File: config.mk
export PLATFORM = ihp-sg13g2
export DESIGN_NAME = core_decode_q
export DESIGN_NICKNAME = d
export VERILOG_FILES = /design/src/rtl/core_decode_q.sv
export SDC_FILE = /design/constraint.sdc
export NUM_CORES = 1
export LEC_CHECK = 0
export BUFFER_PORTS_ARGS = -buffer_cell sg13g2_buf_2
export CAP_MARGIN = 20
export CELL_PAD_IN_SITES_DETAIL_PLACEMENT = 1
export CELL_PAD_IN_SITES_GLOBAL_PLACEMENT = 1
export CORE_UTILIZATION = 46
export DETAILED_ROUTE_END_ITERATION = 7
export PLACE_DENSITY = 0.87
export SYNTH_ARGS = -nofsm -noshare
export SYNTH_HDL_FRONTEND = slang
export SYNTH_SLANG_ARGS = --single-unit
File: constraint.sdc
create_clock -name CLK -period 2.7 [get_ports CLK]
set_input_delay 0.54 -clock CLK [delete_from_list [all_inputs] [get_ports CLK]]
set_output_delay 0.54 -clock CLK [all_outputs]
set_load 0.01 [all_outputs]
File: src/rtl/core_decode_q.sv
// core_decode_q: RV32 instruction decoder feeding a small FIFO of decoded bundles.
// Each accepted instruction is classified into an enumerated op plus its
// register fields, immediate and PC. The result is queued, and the queue head
// is presented on the outputs.
// IN/OUT occupy the custom-0 opcode (0001011): func3 000 = IN, 001 = OUT.
module core_decode_q #(
    parameter int DEPTH     = 2,
    parameter int ENABLE_F  = 1,
    parameter int ENABLE_IO = 1
) (
    input  logic        CLK,
    input  logic        RST,
    input  logic        FLUSH,
    input  logic        IN_VALID,
    output logic        IN_READY,
    input  logic [31:0] INST,
    input  logic [31:0] PC,
    output logic        OUT_VALID,
    input  logic        OUT_READY,
    output logic [5:0]  OP,
    output logic        ILLEGAL,
    output logic [4:0]  RD_NUM,
    output logic [4:0]  RS1_NUM,
    output logic [4:0]  RS2_NUM,
    output logic [31:0] IMM,
    output logic [31:0] PC_OUT,
    output logic [3:0]  COUNT
);

    localparam int PW = (DEPTH <= 2) ? 1 : $clog2(DEPTH);
    localparam int BW = 86;

    typedef enum logic [2:0] {
        FMT_NONE, FMT_R, FMT_I, FMT_S, FMT_B, FMT_U, FMT_J, FMT_IO
    } fmt_t;

    logic [6:0]    w_opc;
    logic [2:0]    w_f3;
    logic [6:0]    w_f7;
    logic [5:0]    w_op;
    fmt_t          w_fmt;
    logic [4:0]    w_rd;
    logic [4:0]    w_rs1;
    logic [4:0]    w_rs2;
    logic [31:0]   w_imm;
    logic [BW-1:0] w_bundle;
    logic [BW-1:0] w_head;
    logic [BW-1:0] w_slot [DEPTH];

    logic [PW-1:0] r_wr_ptr;
    logic [PW-1:0] r_rd_ptr;
    logic [3:0]    r_count;
    logic [PW-1:0] w_wr_ptr_next;
    logic [PW-1:0] w_rd_ptr_next;
    logic          w_in_ready;
    logic          w_push;
    logic          w_pop;

    assign w_opc = INST[6:0];
    assign w_f3  = INST[14:12];
    assign w_f7  = INST[31:25];

    // Classify the incoming word into an op number and its operand format
    always_comb begin
        w_op  = 6'd0;
        w_fmt = FMT_NONE;
        case (w_opc)
            7'b0010011: begin
                w_fmt = FMT_I;
                case (w_f3)
                    3'b000:  w_op = 6'd1;
                    3'b010:  w_op = 6'd2;
                    3'b011:  w_op = 6'd3;
                    3'b100:  w_op = 6'd4;
                    3'b110:  w_op = 6'd5;
                    3'b111:  w_op = 6'd6;
                    3'b001:  if (w_f7 == 7'b0000000) w_op = 6'd7;
                    3'b101: begin
                        if (w_f7 == 7'b0000000)      w_op = 6'd8;
                        else if (w_f7 == 7'b0100000) w_op = 6'd9;
                    end
                    default: ;
                endcase
            end
            7'b0110011: begin
                w_fmt = FMT_R;
                if (w_f7 == 7'b0000000) begin
                    case (w_f3)
                        3'b000:  w_op = 6'd10;
                        3'b001:  w_op = 6'd12;
                        3'b010:  w_op = 6'd13;
                        3'b011:  w_op = 6'd14;
                        3'b100:  w_op = 6'd15;
                        3'b101:  w_op = 6'd16;
                        3'b110:  w_op = 6'd18;
                        3'b111:  w_op = 6'd19;
                        default: ;
                    endcase
                end else if (w_f7 == 7'b0100000) begin
                    case (w_f3)
                        3'b000:  w_op = 6'd11;
                        3'b101:  w_op = 6'd17;
                        default: ;
                    endcase
                end
            end
            7'b1100011: begin
                w_fmt = FMT_B;
                case (w_f3)
                    3'b000:  w_op = 6'd20;
                    3'b001:  w_op = 6'd21;
                    3'b100:  w_op = 6'd22;
                    3'b101:  w_op = 6'd23;
                    3'b110:  w_op = 6'd24;
                    3'b111:  w_op = 6'd25;
                    default: ;
                endcase
            end
            7'b0000011: begin
                w_fmt = FMT_I;
                case (w_f3)
                    3'b000:  w_op = 6'd26;
                    3'b001:  w_op = 6'd27;
                    3'b010:  w_op = 6'd28;
                    3'b100:  w_op = 6'd29;
                    3'b101:  w_op = 6'd30;
                    default: ;
                endcase
            end
            7'b0100011: begin
                w_fmt = FMT_S;
                case (w_f3)
                    3'b000:  w_op = 6'd31;
                    3'b001:  w_op = 6'd32;
                    3'b010:  w_op = 6'd33;
                    default: ;
                endcase
            end
            7'b1100111: begin
                w_fmt = FMT_I;
                if (w_f3 == 3'b000) w_op = 6'd34;
            end
            7'b1101111: begin
                w_fmt = FMT_J;
                w_op  = 6'd35;
            end
            7'b0010111: begin
                w_fmt = FMT_U;
                w_op  = 6'd36;
            end
            7'b0110111: begin
                w_fmt = FMT_U;
                w_op  = 6'd37;
            end
            7'b0000111: begin
                w_fmt = FMT_I;
                if (ENABLE_F != 0 && w_f3 == 3'b010) w_op = 6'd38;
            end
            7'b0100111: begin
                w_fmt = FMT_S;
                if (ENABLE_F != 0 && w_f3 == 3'b010) w_op = 6'd39;
            end
            7'b1010011: begin
                w_fmt = FMT_R;
                if (ENABLE_F != 0) begin
                    case (w_f7)
                        7'b0000000: w_op = 6'd40;
                        7'b0000100: w_op = 6'd41;
                        7'b0001000: w_op = 6'd42;
                        7'b0001100: w_op = 6'd43;
                        7'b1010000: begin
                            case (w_f3)
                                3'b010:  w_op = 6'd44;
                                3'b001:  w_op = 6'd45;
                                3'b000:  w_op = 6'd46;
                                default: ;
                            endcase
                        end
                        default: ;
                    endcase
                end
            end
            7'b0001011: begin
                w_fmt = FMT_IO;
                if (ENABLE_IO != 0) begin
                    case (w_f3)
                        3'b000:  w_op = 6'd47;
                        3'b001:  w_op = 6'd48;
                        default: ;
                    endcase
                end
            end
            default: ;
        endcase
        // Illegal words carry no operands at all
        if (w_op == 6'd0) w_fmt = FMT_NONE;
    end

    // Extract register numbers and the sign-extended immediate for the format
    always_comb begin
        w_rd  = 5'd0;
        w_rs1 = 5'd0;
        w_rs2 = 5'd0;
        w_imm = 32'd0;
        case (w_fmt)
            FMT_R: begin
                w_rd  = INST[11:7];
                w_rs1 = INST[19:15];
                w_rs2 = INST[24:20];
            end
            FMT_I: begin
                w_rd  = INST[11:7];
                w_rs1 = INST[19:15];
                w_imm = {{20{INST[31]}}, INST[31:20]};
            end
            FMT_S: begin
                w_rs1 = INST[19:15];
                w_rs2 = INST[24:20];
                w_imm = {{20{INST[31]}}, INST[31:25], INST[11:7]};
            end
            FMT_B: begin
                w_rs1 = INST[19:15];
                w_rs2 = INST[24:20];
                w_imm = {{19{INST[31]}}, INST[31], INST[7], INST[30:25], INST[11:8], 1'b0};
            end
            FMT_U: begin
                w_rd  = INST[11:7];
                w_imm = {INST[31:12], 12'h000};
            end
            FMT_J: begin
                w_rd  = INST[11:7];
                w_imm = {{11{INST[31]}}, INST[31], INST[19:12], INST[20], INST[30:21], 1'b0};
            end
            FMT_IO: begin
                w_rd  = INST[11:7];
            end
            default: ;
        endcase
    end

    assign w_bundle = {w_op, (w_op == 6'd0), w_rd, w_rs1, w_rs2, w_imm, PC};

    // Full queue never accepts, even if the head leaves in the same cycle
    assign w_in_ready    = !RST && !FLUSH && (r_count < 4'(DEPTH));
    assign w_push        = IN_VALID && w_in_ready;
    assign w_pop         = (r_count != 4'd0) && OUT_READY && !FLUSH && !RST;
    assign w_wr_ptr_next = (r_wr_ptr == PW'(DEPTH - 1)) ? '0 : r_wr_ptr + 1'b1;
    assign w_rd_ptr_next = (r_rd_ptr == PW'(DEPTH - 1)) ? '0 : r_rd_ptr + 1'b1;

    for (genvar gi = 0; gi < DEPTH; gi++) begin : g_entry
        logic [BW-1:0] r_entry;
        // Capture the decoded bundle when this slot is the tail
        always_ff @(posedge CLK) begin
            if (w_push && (r_wr_ptr == PW'(gi))) begin
                r_entry <= w_bundle;
            end
        end
        assign w_slot[gi] = r_entry;
    end

    // Pointer and occupancy bookkeeping; reset and flush both empty the queue
    always_ff @(posedge CLK) begin
        if (RST || FLUSH) begin
            r_wr_ptr <= '0;
            r_rd_ptr <= '0;
            r_count  <= 4'd0;
        end else begin
            if (w_push) r_wr_ptr <= w_wr_ptr_next;
            if (w_pop)  r_rd_ptr <= w_rd_ptr_next;
            case ({w_push, w_pop})
                2'b10:   r_count <= r_count + 4'd1;
                2'b01:   r_count <= r_count - 4'd1;
                default: ;
            endcase
        end
    end

    // Empty queue presents an all-zero head
    assign w_head    = (r_count != 4'd0) ? w_slot[r_rd_ptr] : '0;
    assign IN_READY  = w_in_ready;
    assign OUT_VALID = (r_count != 4'd0);
    assign COUNT     = r_count;
    assign {OP, ILLEGAL, RD_NUM, RS1_NUM, RS2_NUM, IMM, PC_OUT} = w_head;

endmodule
==> results.tsv, run 1 <==
metric	value	unit
run status	complete, but fails checks	
failing checks	max-fanout violations	
Max Slew Vio Count	0	
final setup fails	0	
Hold Path Cell Cnt	2	
DR iter-0 viols	598	
largest net degree at the start of global routing	17	
Detail Route Antenna Nets	0	
WP data arrival	2.56	ns
cts repair resizes	0	
Mapped Avg Cell Area	15.7	µm²
Max Clock Freq	430	MHz
share of cells above drive strength 1	15.6	%
Ports	161	
Leakage Power	999	nW
Psw	0.00122	W
post-synthesis sequential area ratio	47.7	%
hold_buf cts	0	
antenna diode count	0	
initial antenna violation count	0	
Worst Path Max Fanout	8	
die height	234	µm
largest buffer count on any clock path	3	
total core area	39100	µm²
Final Util	57.4	%
Port Buffer Count	160	
flops & latches, synth	178	
mapped cell area	18300	µm²
clock network power share	38.1	%
Initial Utilization	46.8	%
final net count	1646	
Total Wirelength	45.5	mm
top cells by count, synth	nand2_1, dfrbpq_1, a21oi_1, nand3_1, nand2b_1	
cells after synthesis	1160	
combinational power share	6.3	%
routed length per instance	28.6	µm
unrepaired setup endpoints after global routing	false	
crit path capture type	flop	
clock sink count	178	
peak supply drop	8860	µV
fin crit period	2.32	ns
full die area	54900	µm²
DRC violations left	0	
sw frac	17.4	%
Top FF cell, synth	dfrbpq_1	
Slew headroom	78.7	%
vias in the first global route	9943	
R2R depth	8	
# H-tree levels	5	
Worst-Margin Slew	0.534	ns
# Taps	0	
final setup skew	0.00581	ns
CTS tree	built	
Total GRT Usage	11.0	%
most common cell in the netlist	nand2_1	
sequential power share	55.6	%
final worst-path cycle share	86.1	%
DP HPWL	34.5	mm
worst skew pair latency	0.37	ns
clk root buf	buf_8	
total of max-cap violations	0	
hold crit path type	reg2reg	
Netlist cell types	38	
RD Place Congestion	0.500	
Yosys warnings	1	
post-CTS setup buffers	0	
max-fanout violation count	1	
Vias/cell	5.90	
CP Class	in2reg	
Die X	234	µm
top post-synthesis cells by area	dfrbpq_1, nand2_1, mux2_1	
vias post-DR	9378	
CTS buffer count	49	
TNS Setup	0	ns
filler instances	2693	
first-pass GRT wire length	70.6	mm
CP required	2.93	ns
P per Cell Area	312	nW/µm²
Final Hold Viols	0	
post-synth top area cell	dfrbpq_1	
startpoint types	primary input	
Int Pwr	0.00578	W
First-pass DRT Iterations	4	
area grow syn2layout	22.8	%
row cnt	52	
gr ovfl total	0	
area share of the largest cell type after synthesis	47.7	%
clk slew on worst S/H paths	0.03	ns
## path summary, 6_finish.rpt
kind	start	endpoint	slack [ns]
max reg2reg	COUNT[1]	g_entry[0].r_entry[46]	0.96
min reg2reg	g_entry[1].r_entry[63]	g_entry[1].r_entry[63]	0.28
min	g_entry[1].r_entry[63]	g_entry[1].r_entry[63]	0.28
max	INST[2]	g_entry[1].r_entry[47]	0.38
## per-layer routing
layer / track usage, % / up-vias / wire [µm] / share of wire (%)
Metal2: 29.1 / 4408 / 25500 / 56
Metal3: 15.8 / 199 / 18500 / 41
Metal1: - / 4771 / - / -
Metal4: 0.524 / 0 / 1500 / 3.3
Metal5: 0 / - / 0 / 0
## registers in the layout, indices dropped and copies added, names as in the netlist
| signal | cells |
|---|---|
| g_entry.r_entry | 172 |
| COUNT | 4 |
| r_rd_ptr | 1 |
| r_wr_ptr | 1 |
## cell families after synthesis
group                     Yosys count  synth area share (%)
xor gates and xnor gates            5                 0.397
AOI/OAI and AO/OA                 195                  10.2
other                               1                0.0397
and+or+nand+nor                   581                  27.8
DFF                               178                  47.7
buffers and inverters             133                  7.21
muxes                              67                  6.66
## cell usage in the layout (no fill, tap or decap), drive strengths merged
cell    instances
and3            2
nor2           41
or3             4
a21o            8
o21ai          68
a21oi         105
or2             9
nand4          38
inv            37
buf           348
nor3           30
and4            3
tiehi         178
xor2            2
and2           10
xnor2           3
a221oi          5
nand3         102
nor4           16
mux2           67
nor2b           5
dfrbpq        178
or4             1
nand2b         98
nand2         222
a22oi           9
## per-stage QoR
step           hold slack [ns]  cell area (µm²)  power, W  worst slack (ns)  cells
6_report                 0.282            22400   0.00700             0.376   1589
5_1_grt                  0.305            22400   0.00720             0.254   1589
4_1_cts                  0.286            22400   0.00701             0.455   1589
3_5_place_dp             0.277            20800   0.00434             0.127   1526
3_3_place_gp             0.272            20800   0.00432             0.234   1526
2_1_floorplan            0.262            19500   0.00421             0.662   1337
## final cells by class
class | instances | area, µm² | share of cell area, %
clock inverters | 14 | 76.2 | 0.340
multi-input cells | 848 | 8220 | 36.7
flip-flops and latches | 178 | 8720 | 38.9
tie cells | 178 | 1290 | 5.76
clock buffers | 49 | 1500 | 6.71
repair buffers | 299 | 2490 | 11.1
inverters | 23 | 127 | 0.566
## power groups by stage
stage               combinational, W  sequential [W]  clock, W
floorplan                   0.000311         0.00390         0
global placement            0.000405         0.00391         0
detailed placement          0.000420         0.00392         0
CTS                         0.000430         0.00389   0.00269
global route                0.000489         0.00390   0.00281
finish                      0.000440         0.00389   0.00267
## critical path, cell delays in order
cell     delay (ns)
buf_2          0.07
buf_1          0.15
nor2_2         0.16
nand4_1        0.23
nor3_1         0.19
or3_1          0.16
nor4_1         0.06
and4_1         0.14
nand2_2        0.10
buf_1          0.16
nand4_1        0.48
nand3_1        0.11
(Power assumes the default switching activity.)
==> inputs of run 2 (changes only) <==
--- a/config.mk
+++ b/config.mk
@@ -11,6 +11,7 @@
 export CELL_PAD_IN_SITES_GLOBAL_PLACEMENT = 1
 export CORE_UTILIZATION = 46
 export DETAILED_ROUTE_END_ITERATION = 7
+export GPL_TIMING_DRIVEN = 0
 export PLACE_DENSITY = 0.87
 export SYNTH_ARGS = -nofsm -noshare
 export SYNTH_HDL_FRONTEND = slang
==> run 2 against run 1 <==
The run still ends with max-fanout violations unresolved. Final cell count is 3.1% higher. Sequential power hardly changed. Design area is 3.2% higher. Register-to-register slack worse by 0.44 ns. Largest cell class unchanged. Die area stayed put. Critical path depth is 5 higher. Global-route usage is 1.2 points higher. Clock skew is 0.0056 ns higher. Combinational power is 9.8% higher. First-iteration DRC count is 11% higher. Maximum frequency is 9.1% lower.
==> results.tsv, run 2 (same netlist as run 1, synthesis figures left out) <==
metric	value	unit	change
max-fanout violation count	1		unchanged
unrepaired setup endpoints after global routing	false		
Total GRT Usage	12.2	%	+1.2 points
share of cells above drive strength 1	16.7	%	+1.1 points
worst skew pair latency	0.38	ns	about the same
Worst Path Max Fanout	8		unchanged
CTS tree	built		
Ports	161		unchanged
final net count	1695		+3.0%
critical path's largest stage delay	0.20	ns	-0.28 ns
vias post-DR	9887		+5.4%
full die area	54900	µm²	unchanged
crit path capture type	flop		
Setup WS pre-CTS	-0.490	ns	-0.617 ns
Worst-Margin Slew	0.364	ns	-0.170 ns
commonest non-fill, non-tap cell in the layout	nand2_1		
DRC violations left	0		unchanged
CP max-delay cell	and4_1		
Port Buffer Count	149		-6.9%
vias in the first global route	10300		+3.9%
Slew headroom	85.5	%	+6.8 points
# Taps	0		unchanged
Cell Chain, Critical Path	buf_2 -> buf_8 -> buf_1 -> nor2b_1 -> o21ai_1 -> nand2b_1 -> nand4_1 -> nor4_1 -> and4_1 -> buf_8 -> nand2_2 -> buf_8 -> buf_1 -> buf_8 -> buf_1 -> nand4_1 -> nand4_1		
first-pass GRT wire length	76.6	mm	+8.5%
WP data arrival	2.78	ns	+0.22 ns
max reg flops	172		unchanged
largest buffer count on any clock path	3		unchanged
First-pass DRT Iterations	5		+1
Leakage Power	956	nW	-4.3%
CP bufs+invs	8		+5
startpoint types	primary input		
Vias/cell	6.04		+2.3%
# H-tree levels	5		unchanged
die height	234	µm	unchanged
run status	complete, but fails checks		
fin crit period	2.56	ns	+0.233 ns
Initial Utilization	46.8	%	unchanged
largest net degree at the start of global routing	17		unchanged
filler instances	2687		-0.22%
crit-path leading delay family	simple AND/OR/NAND/NOR gates		
clk slew on worst S/H paths	0.03	ns	about the same
most frequent cells in the layout	nand2_1, dfrbpq_1, tiehi, buf_2, buf_1		
initial antenna violation count	0		unchanged
area occupied by multi-input gates	8230	µm²	+0.13%
Top cell by count, worst path	buf_8		
CP Class	in2reg		
hold crit path type	reg2reg		
Max Slew Vio Count	0		unchanged
Final Util	59.3	%	+1.8 points
clock sink count	178		unchanged
gr ovfl total	0		unchanged
hold_buf cts	0		unchanged
RD Place Congestion	0.498		-0.50%
final setup fails	0		unchanged
Total Wirelength	50.8	mm	+12%
Design Power	0.00704	W	+0.47%
Hold WS	0.283	ns	+0.00110 ns
CTS buffer count	49		unchanged
Die X	234	µm	unchanged
DP HPWL	40.0	mm	+16%
most flop-heavy register	g_entry.r_entry		
DR iter-0 viols	666		+11%
area grow syn2layout	26.7	%	
antenna diode count	0		unchanged
peak supply drop	6660	µV	-25%
final setup skew	0.0114	ns	+0.00558 ns
final worst-path cycle share	94.7	%	+8.6 points
P per Cell Area	304	nW/µm²	-2.7%
row cnt	52		unchanged
CP required	2.92	ns	about the same
Seq. cell area	8720	µm²	unchanged
TNS Setup	0	ns	unchanged
Detail Route Antenna Nets	0		unchanged
total core area	39100	µm²	unchanged
Final Hold Viols	0		unchanged
routed length per instance	31.0	µm	+8.5%
failing checks	max-fanout violations		
Max Clock Freq	391	MHz	-9.1%
min setup slack post-route	0.143	ns	-0.233 ns
total of max-cap violations	0		unchanged
clk root buf	buf_8		
## run 2: power breakdown
part	internal [W]	total [W]	switching, W
Clock	0.00177	0.00266	0.000885
Combinational	0.000215	0.000483	0.000269
Sequential	0.00382	0.00389	0.0000692
Total	0.00581	0.00704	0.00122
## run 2: final cells by class
type	count	share of cell area, %
inverter	23	0.549
clock inverter	14	0.329
sequential	178	37.7
clock buffer	49	6.50
timing repair buffer	238	8.66
buffer	110	5.15
tie	178	5.58
multi-input combinational	848	35.6
## run 2: per-stage QoR
step / instances / instance area (µm²)
2_1_floorplan: 1337 / 19500
3_5_place_dp: 1572 / 21500
4_1_cts: 1636 / 23100
3_3_place_gp: 1486 / 20900
5_1_grt: 1638 / 23100
6_report: 1638 / 23100
## run 2: per-layer routing
metal   vias up  track usage, %  wire length (µm)
Metal5        -               0                56
Metal1     4868               -                 -
Metal3      287            18.1             21300
Metal2     4724            31.6             27300
Metal4        8           0.453              2130
## run 2: worst paths after layout
| check | slack, ns | depth (start not counted) | start | end |
|---|---|---|---|---|
| hold / removal | 0.28 | 2 | g_entry[0].r_entry[83] | g_entry[0].r_entry[83] |
| hold reg to reg | 0.28 | 2 | g_entry[0].r_entry[83] | g_entry[0].r_entry[83] |
| setup / recovery | 0.14 | 17 | INST[4] | g_entry[1].r_entry[34] |
| setup reg to reg | 0.52 | 9 | COUNT[1] | g_entry[0].r_entry[84] |
## run 2: what timing repair did
action / CTS / global route
gates resized for setup: 1 / 5
pin swaps: 1 / 2
setup buffers: 1 / 2
endpoints found under the setup margin: 40 / 38
## run 2: worst reg2reg max path: stages, from the launching register on
cell      delay, ns
dfrbpq_1       0.18
buf_1          0.13
nor4_2         0.27
nand2_1        0.23
nor2_1         0.23
buf_2          0.17
buf_1          0.18
buf_1          0.17
buf_1          0.28
mux2_1         0.23
